<file path="src/rtl/stream_sink.sv">
`default_nettype none
// ============================================================================
// Module   : stream_sink
// Purpose  : Consumer endpoint for an 8-bit valid/ready stream. It drives
//            programmable backpressure, checks received data against an
//            incrementing sequence and checks handshake compliance. It stops
//            accepting beats after a programmed number of beats.
// Ports    : clk, reset (sync, active-low)
//            s_valid_i/s_data_i/s_ready_o : upstream stream handshake
//            stall_mode_i : 0 ready, 1 never, 2 alternate, 3 LFSR
//            seed_i, exp_init_i, num_beats_i, start_i : run configuration
//            beat_cnt_o, err_cnt_o, mismatch_o, proto_err_o, done_o,
//            last_data_o : status
// Revision : 1.0 - initial release
// ============================================================================
module stream_sink #(
  parameter int DATA_W = 8,
  parameter int CNT_W  = 16
) (
  input  logic              clk,
  input  logic              reset,
  input  logic              s_valid_i,
  input  logic [DATA_W-1:0] s_data_i,
  output logic              s_ready_o,
  input  logic [1:0]        stall_mode_i,
  input  logic [7:0]        seed_i,
  input  logic [DATA_W-1:0] exp_init_i,
  input  logic [CNT_W-1:0]  num_beats_i,
  input  logic              start_i,
  output logic [CNT_W-1:0]  beat_cnt_o,
  output logic [CNT_W-1:0]  err_cnt_o,
  output logic              mismatch_o,
  output logic              proto_err_o,
  output logic              done_o,
  output logic [DATA_W-1:0] last_data_o
);

  typedef enum logic [1:0] {
    ST_IDLE = 2'd0,
    ST_RUN  = 2'd1,
    ST_DONE = 2'd2
  } state_t;

  localparam logic [CNT_W-1:0] C_CNT_MAX = {CNT_W{1'b1}};
  localparam logic [7:0]       C_LFSR_ONE = 8'h01;

  state_t            state_q, state_d;
  logic              ready_q, ready_d;
  logic [CNT_W-1:0]  beat_q, beat_d;
  logic [CNT_W-1:0]  err_q, err_d;
  logic              mismatch_q, mismatch_d;
  logic              proto_q, proto_d;
  logic              done_q, done_d;
  logic [DATA_W-1:0] last_q, last_d;
  logic [DATA_W-1:0] exp_q, exp_d;
  logic [7:0]        lfsr_q, lfsr_d;
  logic              toggle_q, toggle_d;
  logic              stall_q, stall_d;
  logic [DATA_W-1:0] stall_data_q, stall_data_d;

  logic              run_w;
  logic              accept_w;
  logic              gate_w;

  assign run_w    = (state_q == ST_RUN);
  // start_i wins over a coincident handshake: that beat is dropped uncounted.
  assign accept_w = run_w & s_valid_i & ready_q & ~start_i;

  always_comb begin
    state_d      = state_q;
    beat_d       = beat_q;
    err_d        = err_q;
    mismatch_d   = mismatch_q;
    proto_d      = proto_q;
    done_d       = done_q;
    last_d       = last_q;
    exp_d        = exp_q;
    lfsr_d       = lfsr_q;
    toggle_d     = toggle_q;
    stall_d      = 1'b0;
    stall_data_d = stall_data_q;

    if (start_i) begin
      state_d    = ST_RUN;
      beat_d     = '0;
      err_d      = '0;
      mismatch_d = 1'b0;
      proto_d    = 1'b0;
      done_d     = 1'b0;
      exp_d      = exp_init_i;
      // An all-zero LFSR would lock up, so a zero seed is remapped.
      lfsr_d     = (seed_i == 8'h00) ? C_LFSR_ONE : seed_i;
      toggle_d   = 1'b1;
    end else if (run_w) begin
      toggle_d = ~toggle_q;
      lfsr_d   = {lfsr_q[6:0], lfsr_q[7] ^ lfsr_q[5] ^ lfsr_q[4] ^ lfsr_q[3]};

      // A beat offered while stalled must be re-offered unchanged.
      if (stall_q && (!s_valid_i || (s_data_i != stall_data_q))) begin
        proto_d = 1'b1;
      end
      stall_d      = s_valid_i & ~ready_q;
      stall_data_d = s_data_i;

      if (accept_w) begin
        beat_d = (beat_q == C_CNT_MAX) ? beat_q : beat_q + CNT_W'(1);
        last_d = s_data_i;
        if (s_data_i != exp_q) begin
          err_d      = (err_q == C_CNT_MAX) ? err_q : err_q + CNT_W'(1);
          mismatch_d = 1'b1;
        end
        // Resync on the received value so a single gap costs one error.
        exp_d = s_data_i + DATA_W'(1);
        if ((num_beats_i != '0) && (beat_d == num_beats_i)) begin
          state_d = ST_DONE;
          done_d  = 1'b1;
        end
      end
    end

    // Gate is taken from the next toggle/LFSR value so that the registered
    // ready always equals the gate of the registers it is launched with.
    case (stall_mode_i)
      2'd0:    gate_w = 1'b1;
      2'd1:    gate_w = 1'b0;
      2'd2:    gate_w = toggle_d;
      default: gate_w = lfsr_d[0];
    endcase
    ready_d = (state_d == ST_RUN) & gate_w;
  end

  always_ff @(posedge clk) begin
    if (!reset) begin
      state_q      <= ST_IDLE;
      ready_q      <= 1'b0;
      beat_q       <= '0;
      err_q        <= '0;
      mismatch_q   <= 1'b0;
      proto_q      <= 1'b0;
      done_q       <= 1'b0;
      last_q       <= '0;
      exp_q        <= '0;
      lfsr_q       <= C_LFSR_ONE;
      toggle_q     <= 1'b1;
      stall_q      <= 1'b0;
      stall_data_q <= '0;
    end else begin
      state_q      <= state_d;
      ready_q      <= ready_d;
      beat_q       <= beat_d;
      err_q        <= err_d;
      mismatch_q   <= mismatch_d;
      proto_q      <= proto_d;
      done_q       <= done_d;
      last_q       <= last_d;
      exp_q        <= exp_d;
      lfsr_q       <= lfsr_d;
      toggle_q     <= toggle_d;
      stall_q      <= stall_d;
      stall_data_q <= stall_data_d;
    end
  end

  assign s_ready_o   = ready_q;
  assign beat_cnt_o  = beat_q;
  assign err_cnt_o   = err_q;
  assign mismatch_o  = mismatch_q;
  assign proto_err_o = proto_q;
  assign done_o      = done_q;
  assign last_data_o = last_q;

endmodule
`default_nettype wire

</file>
<file path="config.mk">
export PLATFORM = asap7
export DESIGN_NAME = stream_sink
export DESIGN_NICKNAME = d
export VERILOG_FILES = /design/src/rtl/stream_sink.sv
export SDC_FILE = /design/constraint.sdc
export NUM_CORES = 1
export LEC_CHECK = 0
export ABC_AREA = 0
export BUFFER_PORTS_ARGS = -buffer_cell BUFx4_ASAP7_75t_R
export CAP_MARGIN = 5
export CORE_UTILIZATION = 40
export CORNER = BC
export DETAILED_ROUTE_END_ITERATION = 8
export PLACE_DENSITY = 0.63
export SLEW_MARGIN = 15
export SYNTH_ARGS = -nofsm -noshare
export SYNTH_HDL_FRONTEND = slang
export SYNTH_SLANG_ARGS = --single-unit
</file>
<file path="constraint.sdc">
# times in ps, capacitances in fF
create_clock -name clk -period 295 [get_ports clk]
set_input_delay 29.5 -clock clk [delete_from_list [all_inputs] [get_ports clk]]
set_output_delay 29.5 -clock clk [all_outputs]
set_load 2 [all_outputs]
</file>
==> results of run 1 <==
[layout by cell type (no fill, tap or decap), types with 19 or more instances in the layout]
| cell type | synthesis | layout |
|---|---|---|
| AND2x2 | 30 | 30 |
| AO21x1 | 22 | 22 |
| BUFx4 | 0 | 98 |
| XNOR2x2 | 29 | 29 |
| INVx1 | 72 | 72 |
| BUFx3 | 6 | 19 |
| DFFHQNx1 | 72 | 72 |
| OA211x2 | 39 | 39 |
| NAND2x1 | 37 | 37 |
| XOR2x2 | 21 | 21 |
[worst paths after layout]
check	from	to	slack (ps)	depth (start not counted)
worst max-delay path	beat_cnt_o[14]$_SDFFE_PP0P_	state_q[1]$_SDFF_PN0_	23	7
worst min-delay path	s_valid_i	stall_q$_SDFF_PP0_	10	3
worst min register to register	proto_err_o$_SDFFE_PP0P_	proto_err_o$_SDFFE_PP0P_	38	1
worst max register to register	beat_cnt_o[14]$_SDFFE_PP0P_	state_q[1]$_SDFF_PN0_	23	7
[sequential cells by signal, indices dropped and copies added (netlist names)]
| name | cells |
|---|---|
| proto_err_o | 1 |
| toggle_q | 1 |
| err_cnt_o | 16 |
| done_o | 1 |
| stall_data_q | 8 |
| state_q | 2 |
| lfsr_q | 8 |
| beat_cnt_o | 16 |
| s_ready_o | 1 |
| stall_q | 1 |
| mismatch_o | 1 |
| last_data_o | 8 |
| exp_q | 8 |
[cell usage after synthesis (all sizes together)]
library cell	count	share of area, %
AND5	5	1.7
AND2	30	4.0
AOI22	2	0.45
OR5	5	0.90
DFFHQN	72	32
OA211	39	7.0
OA33	1	0.22
AND4	8	1.3
NOR3	7	1.7
INV	72	4.8
OR4	17	2.7
OA21	17	2.7
AOI21	7	1.3
OAI22	1	0.22
NAND2	37	5.0
OA221	1	0.36
OA31	2	0.67
AO22	9	1.8
NOR2	11	1.5
XOR2	21	5.2
AND3	16	2.2
OR2	12	1.6
NAND3	5	1.2
BUF	31	3.8
AO21	22	3.0
OAI21	8	1.4
XNOR2	29	7.2
AOI211	3	0.81
OR3	20	2.9
[worst max-delay path, stage by stage (launching register included)]
cell and delay [ps]:
DFFHQNx1 47, OR4x1 33, OR4x1 52, AO21x1 31, XOR2x2 26, OA211x2 20, AND5x2 35, OA21x2 19
[cell type report]
class / count / area share, %
multi-input cells: 335 / 49.3
repair buffers: 109 / 13.9
well taps: 92 / 3.45
clock buffers: 13 / 2.08
clock inverters: 1 / 0.131
flip-flops and latches: 72 / 27.0
inverters: 72 / 4.05
[metal layers]
layer / track usage (%) / share of wire, %
M2: 18.8 / 43
M3: 14.9 / 46
M4: 2.48 / 8.5
M5: 2.26 / 3.0
M6: 0 / 0
M7: 0 / 0
[kinds of logic (layout without fill, tap and decap cells)]
kind of cell,count (synthesis),after routing
AND/OR/NAND/NOR,173,173
AO/OA/AOI/OAI,112,112
buffers and inverters,103,195
flip-flops,72,72
XOR/XNOR,50,50
[per-stage QoR]
stage | hold slack (ps) | cell area [um^2] | cells | power [mW]
6_report | 10.1 | 77.7 | 694 | 0.798
5_1_grt | 7.55 | 77.7 | 694 | 0.820
4_1_cts | 8.92 | 77.7 | 694 | 0.802
3_5_place_dp | 38.9 | 75.9 | 679 | 0.543
3_3_place_gp | 38.9 | 75.9 | 679 | 0.543
2_1_floorplan | 29.6 | 65.0 | 510 | 0.507
[timing repair]
item                                   CTS  global route
hold buffers                             1             0
endpoints found under the hold margin    1             0
resized for setup                        0             0
[report_power, final]
group / leakage (nW) / switching (mW) / internal (mW)
registers: 11.7 / 0.00898 / 0.382
logic: 40.8 / 0.0567 / 0.0830
clock network: 1.40 / 0.130 / 0.137
==> out/results.txt, run 1 <==
Hold Path Class: input pin to flip-flop
drt wl/cell: 1.95 um
RSZ-0062 raised after global routing: no
Final Max Slew Viols: 0
fraction of layout cells with a size suffix above 1: 47.3%
die area: 217 um^2
I/O pin count: 90
Least-Margin Pin Slew: 76.6 ps
final critical-path required period: 272 ps
Site Rows: 46
TritonCTS clock tree: built
CTS Buffer Depth: 2
1st-iter DRT viols: 104
GRT Resource Usage Total: 7.86%
WL M2: 577 um
root buffer cell: BUFx4
Layout Utilization: 49.3%
grt ovf: 0
Multi-input gate area: 38.3 um^2
Required @ worst endpoint: 335 ps
Clock Pin Slew Worst Setup and Hold Paths: 17 ps
placer congestion estimate: 0.540
pre-CTS setup slack: 18.9 ps
CTS Buf Count: 9
Inserted Diodes: 0
largest family of logic cells by synthesized area: simple AND/OR/NAND/NOR gates
xor-xnor portion of the synthesized cell area: 12.3%
clock latency on the worst-skew pair: 47 ps
largest net degree at the start of global routing: 37
CTS sink count: 72
Die Span Y: 14.7 um
Fmax: 3670 MHz
status: finished clean
via count: 4710
Ys Warns: 1
post-DP HPWL: 1030 um
Simple-Gate Fraction of Synth Area: 26.8%
Peak supply drop: 2850 uV
vias in the first global route: 4529
syn avg cell area: 0.127 um^2
total negative slack: 0 ps
syn_nets: 556
area grow syn2layout: 19.6%
count of final hold-check violations: 0
Initial Utilization: 41.2%
Synth cell types: 35
fillers: 858
DRC viols: 0
Power per Cell Area: 10300 nW/um^2
detailed-route vias per instance: 6.79
DRT Wirelength: 1350 um
register area share after synthesis: 32.3%
Worst slew margin: 76.1%
antenna viol nets, final: 0
fraction of the mapped netlist area in adder cells: 0%
Worst Path Arrival: 312 ps
Crit. End Element: flip-flop
CP Launch Type: flip-flop
final setup margin: 22.7 ps
Post-Syn Instances: 510
clk_skew: 3.37 ps
Die Span X: 14.7 um
Max FO, Critical Path: 11
period utilisation layout: 92.3%
M4 WL: 115 um
Max Cap Viol: 0
IO buf count: 89
M3 wire length: 619 um
register area: 21.0 um^2
H-tree levels: 3
postcts setup bufs: 0
#FFs+latches synth: 72
Core ar.: 158 um^2
first-pass iteration count of the detailed router: 4
area of the mapped netlist: 65.0 um^2
Crit Path Class: flip-flop to flip-flop
first-pass GRT wire length: 2180 um
post-synthesis compound-gate area fraction: 19.9%
Leak: 53.9 nW
final setup vio count: 0
Layout Nets: 645
Note: power is estimated with default switching activity, not from simulation.
==> run 2: changes to the inputs <==
Settings changed: RECOVER_POWER set to 100.
==> run 2 against run 1 <==
Register-to-register slack got worse by 2 ps. Flip-flop and latch count unchanged. Clock-buffer cell count unchanged. Clock skew barely moved. Sequential power hardly changed. Worst hold slack about the same. Maximum frequency fell by 0.89%. Sequential share of layout area is 0.12 points higher. Worst setup slack got worse by 2.4 ps. Critical endpoint unchanged. Die area stayed put.
==> out/results.txt, run 2 (synthesis gave the netlist of run 1 again) <==
DRC viols: 0 (unchanged)
Core ar.: 158 um^2 (unchanged)
most frequent cells in the layout: BUFx4, INVx1, DFFHQNx1
root buffer cell: BUFx4
fillers: 856 (-0.23%)
total negative slack: 0 ps (unchanged)
Layout Utilization: 49.1% (-0.22 points)
first-pass GRT wire length: 2180 um (unchanged)
CTS sink count: 72 (unchanged)
GRT Resource Usage Total: 7.86% (unchanged)
CP delay by family, top: simple AND/OR/NAND/NOR gates
fraction of layout cells with a size suffix above 1: 47.2% (-0.17 points)
CP Cell Sequence: OR4x2 > BUFx3 > OR4x2 > AO22x1 > XOR2x2 > AND5x1 > AND5x2 > OA21x2
TritonCTS clock tree: built
Leak: 53.3 nW (-1.1%)
Die Span X: 14.7 um (unchanged)
Post-CTS Resized: 0 (unchanged)
NetSw: 196 uW (-0.15%)
P_int: 601 uW (about the same)
CTS Buf Count: 9 (unchanged)
clock latency on the worst-skew pair: 47 ps (about the same)
CP bufs+invs: 1 (+1)
Worst slew margin: 76.1% (about the same)
Site Rows: 46 (unchanged)
Final Max Slew Viols: 0 (unchanged)
drt wl/cell: 1.95 um (about the same)
Die Span Y: 14.7 um (unchanged)
Power per Cell Area: 10300 nW/um^2 (+0.38%)
critical-path cell with the highest stage delay: DFFHQNx1
placer congestion estimate: 0.540 (unchanged)
detailed-route vias per instance: 6.81 (+0.30%)
count of final hold-check violations: 0 (unchanged)
DRT Wirelength: 1350 um (about the same)
most common cell after layout, fill and taps aside: BUFx4
Peak supply drop: 2850 uV (about the same)
Clock Pin Slew Worst Setup and Hold Paths: 17 ps (about the same)
first-pass iteration count of the detailed router: 4 (unchanged)
CTS Buffer Depth: 2 (unchanged)
area grow syn2layout: 19.1%
grt ovf: 0 (unchanged)
clock power share: 33.5% (about the same)
final critical-path required period: 275 ps (+2.44 ps)
Comb power frac: 17.5% (about the same)
Required @ worst endpoint: 335 ps (about the same)
clk_skew: 3.34 ps (-0.0251 ps)
most used cell, CP: OR4x2
max incr delay on CP: 45 ps (-8 ps)
r2r setup slk: 20 ps (-2 ps)
Inserted Diodes: 0 (unchanged)
Hold Path Class: input pin to flip-flop
Crit Path Class: flip-flop to flip-flop
Net Sw Frac: 24.5% (about the same)
Max Cap Viol: 0 (unchanged)
1st-iter DRT viols: 122 (+17%)
Layout Nets: 645 (unchanged)
Crit. End Element: flip-flop
Least-Margin Pin Slew: 76.6 ps (+0.0108 ps)
vias in the first global route: 4529 (unchanged)
largest net degree at the start of global routing: 37 (unchanged)
Flop pwr share: 49.0% (about the same)
CP Launch Type: flip-flop
IO buf count: 89 (unchanged)
antenna viol nets, final: 0 (unchanged)
Initial Utilization: 41.2% (unchanged)
Max FO, Critical Path: 12 (+1)
Worst Path Arrival: 315 ps (+2 ps)
post-DP HPWL: 1030 um (unchanged)
I/O pin count: 90 (unchanged)
H-tree levels: 3 (unchanged)
die area: 217 um^2 (unchanged)
RSZ-0062 raised after global routing: no
period utilisation layout: 93.1% (+0.83 points)
status: finished clean
via count: 4724 (+0.30%)
Fmax: 3640 MHz (-0.89%)
final setup vio count: 0 (unchanged)
## run 2: what timing repair did
action	in CTS	in global routing
setup buffers	0	0
endpoints found under the hold margin	1	0
hold buffers	1	0
## run 2: area by class of cell
class | instances | area, um^2 | share of cell area (%)
flip-flops and latches | 72 | 21.0 | 27.1
repair buffers | 109 | 10.6 | 13.8
multi-input cells | 335 | 38.1 | 49.3
inverters | 72 | 3.15 | 4.07
clock inverters | 1 | 0.102 | 0.132
well taps | 92 | 2.68 | 3.47
clock buffers | 13 | 1.62 | 2.09
## run 2: worst paths after layout
path / start / endpoint / depth (start not counted)
worst min register to register: proto_err_o$_SDFFE_PP0P_ / proto_err_o$_SDFFE_PP0P_ / 1
worst max register to register: beat_cnt_o[6]$_SDFFE_PP0P_ / state_q[1]$_SDFF_PN0_ / 8
worst min-delay path: s_valid_i / stall_q$_SDFF_PP0_ / 3
worst max-delay path: beat_cnt_o[6]$_SDFFE_PP0P_ / state_q[1]$_SDFF_PN0_ / 8
## run 2: worst min-delay path, delay by kind of cell
family	cells	cell delay, ps
AND/OR/NAND/NOR	1	12
buffers and inverters	2	29
## run 2: stage by stage
step                std cells  setup slack, ps  total power [mW]  cell area, um^2  hold slack (ps)
floorplan                 510             19.3             0.507             65.0             29.6
global placement          679             20.5             0.543             75.9             38.9
detailed placement        679             18.9             0.543             75.9             38.9
CTS                       694             23.4             0.802             77.7             8.92
global route              694             13.9             0.820             77.3             7.55
finish                    694             20.2             0.797             77.3             10.1
## run 2: metal layers
| layer | vias up | global-route usage [%] | routed length (um) | part of all wire (%) |
|---|---|---|---|---|
| M7 | - | 0 | 0 | 0 |
| M1 | 1907 | - | - | - |
| M5 | 0 | 2.26 | 41 | 3.0 |
| M2 | 2538 | 18.8 | 578 | 43 |
| M3 | 231 | 14.9 | 620 | 46 |
| M4 | 48 | 2.48 | 114 | 8.4 |
| M6 | 0 | 0 | 0 | 0 |
## run 2: power groups by stage
stage | Combinational, mW | Sequential (mW) | Clock (mW)
after global routing | 0.146 | 0.391 | 0.283
after detailed placement | 0.140 | 0.404 | 0
final | 0.139 | 0.391 | 0.267
after floorplan | 0.104 | 0.403 | 0
after global placement | 0.139 | 0.404 | 0
after CTS | 0.141 | 0.391 | 0.271
==> run 3: changes to the inputs <==
Settings changed: MAX_ROUTING_LAYER set to M5.
==> run 3 against run 2 <==
Clock skew decreased by 0.46 ps. First-iteration DRC count decreased by 2.5%. Final area increased by 0.53%. Combinational power about the same. Clock-buffer cell count increased by 2. Critical path type unchanged. Critical endpoint is now done_o$_SDFFE_PP0P_.
==> out/results.txt, run 3 (synthesis gave the netlist of run 1 again) <==
status: finished clean
reg2reg end: done_o$_SDFFE_PP0P_
die area: 217 um^2 (unchanged)
Initial Utilization: 41.2% (unchanged)
Worst Path Arrival: 315 ps (about the same)
root buffer cell: BUFx4
Leak: 53.7 nW (+0.79%)
CTS sink count: 72 (unchanged)
Die Span X: 14.7 um (unchanged)
Fmax: 3630 MHz (-0.28%)
Area after DPL: 75.9 um^2 (unchanged)
CP Cell Sequence: OR4x2 > BUFx3 > OR4x2 > AO22x1 > XOR2x2 > AND5x1 > AND5x2 > OA21x2
Crit. End Element: flip-flop
CP Launch Type: flip-flop
Net Sw Frac: 23.1% (-1.4 points)
hold path endpoint: stall_q$_SDFF_PP0_
Inserted Diodes: 0 (unchanged)
Least-Margin Pin Slew: 77.0 ps (+0.416 ps)
DRT Wirelength: 1350 um (-0.15%)
post-DP HPWL: 1040 um (+0.61%)
drt wl/cell: 1.95 um (-0.29%)
Required @ worst endpoint: 334 ps (about the same)
Layout Nets: 645 (unchanged)
Hold Path Cell Cnt: 3 (unchanged)
via count: 4706 (-0.38%)
clock power share: 37.1% (+3.6 points)
most common cell after layout, fill and taps aside: BUFx4
P_int: 648 uW (+7.7%)
Post-CTS Resized: 0 (unchanged)
Worst slew margin: 75.9% (-0.13 points)
CTS Buffer Depth: 2 (unchanged)
area grow syn2layout: 19.7%
final setup margin: 19.5 ps (-0.772 ps)
vias in the first global route: 4513 (-0.35%)
final critical-path required period: 276 ps (+0.772 ps)
clk_skew: 2.88 ps (-0.462 ps)
Max Cap Viol: 0 (unchanged)
hold slack: 10.9 ps (+0.796 ps)
Final Max Slew Viols: 0 (unchanged)
IO buf count: 89 (unchanged)
hold wc startpoint: s_valid_i
first-pass GRT wire length: 2160 um (-1.1%)
CTS Buf Count: 9 (unchanged)
most used cell, CP: OR4x2
Post-CTS Hold Buffers: 1 (unchanged)
count of final hold-check violations: 0 (unchanged)
Power per Cell Area: 10800 nW/um^2 (+5.2%)
RSZ-0062 raised after global routing: no
Hold Path Class: input pin to flip-flop
fraction of layout cells with a size suffix above 1: 47.3% (+0.088 points)
DRC viols: 0 (unchanged)
Die Span Y: 14.7 um (unchanged)
Peak supply drop: 2910 uV (+2.0%)
r2r setup slk: 19 ps (about the same)
H-tree levels: 3 (unchanged)
GRT Resource Usage Total: 10.1% (+2.2 points)
Crit Path Class: flip-flop to flip-flop
Clock Pin Slew Worst Setup and Hold Paths: 17 ps (about the same)
grt ovf: 0 (unchanged)
max incr delay on CP: 45 ps (about the same)
final setup vio count: 0 (unchanged)
Finished Cell Area: 77.7 um^2 (+0.53%)
Core ar.: 158 um^2 (unchanged)
postcts setup bufs: 0 (unchanged)
detailed-route vias per instance: 6.77 (-0.52%)
fillers: 891 (+4.1%)
placer congestion estimate: 0.587 (+8.7%)
worst reg2reg path depth: 8 (unchanged)
Flop pwr share: 46.4% (-2.6 points)
first-pass iteration count of the detailed router: 4 (unchanged)
most frequent cells in the layout: BUFx4, INVx1, DFFHQNx1
clock latency on the worst-skew pair: 47 ps (about the same)
NetSw: 195 uW (-0.36%)
I/O pin count: 90 (unchanged)
period utilisation layout: 93.4% (+0.26 points)
TritonCTS clock tree: built
Comb power frac: 16.5% (-1.0 points)
pre-CTS setup slack: 19.1 ps (+0.199 ps)
largest net degree at the start of global routing: 37 (unchanged)
1st-iter DRT viols: 119 (-2.5%)
Site Rows: 46 (unchanged)
total negative slack: 0 ps (unchanged)
antenna viol nets, final: 0 (unchanged)
Max FO, Critical Path: 12 (unchanged)
critical-path cell with the highest stage delay: DFFHQNx1
Crit Reg-Reg Startpoint: beat_cnt_o[6]$_SDFFE_PP0P_
run 3: cell types whose count changed in the layout (fill, tap and decap cells not counted):
cell | previous run | this run
BUFx2 | 13 | 14
BUFx24 | 0 | 1
INVx5 | 1 | 0
run 3: worst max-delay path: cells and delay by family, from the launching register on:
| kind | cells | cell delay, ps |
|---|---|---|
| AO/OA/AOI/OAI | 2 | 43 |
| flip-flops | 1 | 45 |
| AND/OR/NAND/NOR | 4 | 127 |
| buffers and inverters | 1 | 23 |
| XOR/XNOR | 1 | 26 |
run 3: how the worst max path moves through the flow:
stage | startpoint | depth (start not counted) | to
6_report | beat_cnt_o[6]$_SDFFE_PP0P_ | 8 | done_o$_SDFFE_PP0P_
3_5_place_dp | beat_cnt_o[13]$_SDFFE_PP0P_ | 7 | state_q[1]$_SDFF_PN0_
2_1_floorplan | beat_cnt_o[1]$_SDFFE_PP0P_ | 10 | done_o$_SDFFE_PP0P_
4_1_cts | beat_cnt_o[13]$_SDFFE_PP0P_ | 7 | state_q[1]$_SDFF_PN0_
5_1_grt | beat_cnt_o[3]$_SDFFE_PP0P_ | 8 | state_q[1]$_SDFF_PN0_
3_3_place_gp | beat_cnt_o[13]$_SDFFE_PP0P_ | 7 | state_q[1]$_SDFF_PN0_
run 3: metal layers:
layer	wire length, um	part of all wire (%)	up-vias	GRT usage [%]
M7	0	0	-	-
M6	0	0	0	-
M5	42	3.1	0	2.30
M4	98	7.2	47	2.28
M3	610	45	216	14.5
M2	600	44	2535	18.9
M1	-	-	1908	-
run 3: area by class of cell:
type                            count  area [um^2]  share of cell area (%)
Clock buffer                       15         2.13                    2.74
Inverter                           72         3.15                    4.05
Tap cell                           92         2.68                    3.45
Timing Repair Buffer              109         10.6                    13.7
Multi-Input combinational cell    335         38.1                    49.1
Sequential cell                    72         21.0                    27.0
run 3: stage by stage:
stage	util (%)	power (mW)	instances
2_1_floorplan	-	0.507	510
4_1_cts	49.5	0.848	695
3_3_place_gp	48.1	0.543	679
5_1_grt	49.3	0.865	695
3_5_place_dp	48.1	0.543	679
6_report	49.3	0.843	695
run 3: power by group through the flow:
| stage | combinational (mW) | clock, mW | sequential [mW] |
|---|---|---|---|
| 2_1_floorplan | 0.104 | 0 | 0.403 |
| 3_3_place_gp | 0.139 | 0 | 0.404 |
| 3_5_place_dp | 0.140 | 0 | 0.404 |
| 4_1_cts | 0.140 | 0.317 | 0.391 |
| 5_1_grt | 0.145 | 0.329 | 0.391 |
| 6_report | 0.139 | 0.313 | 0.391 |
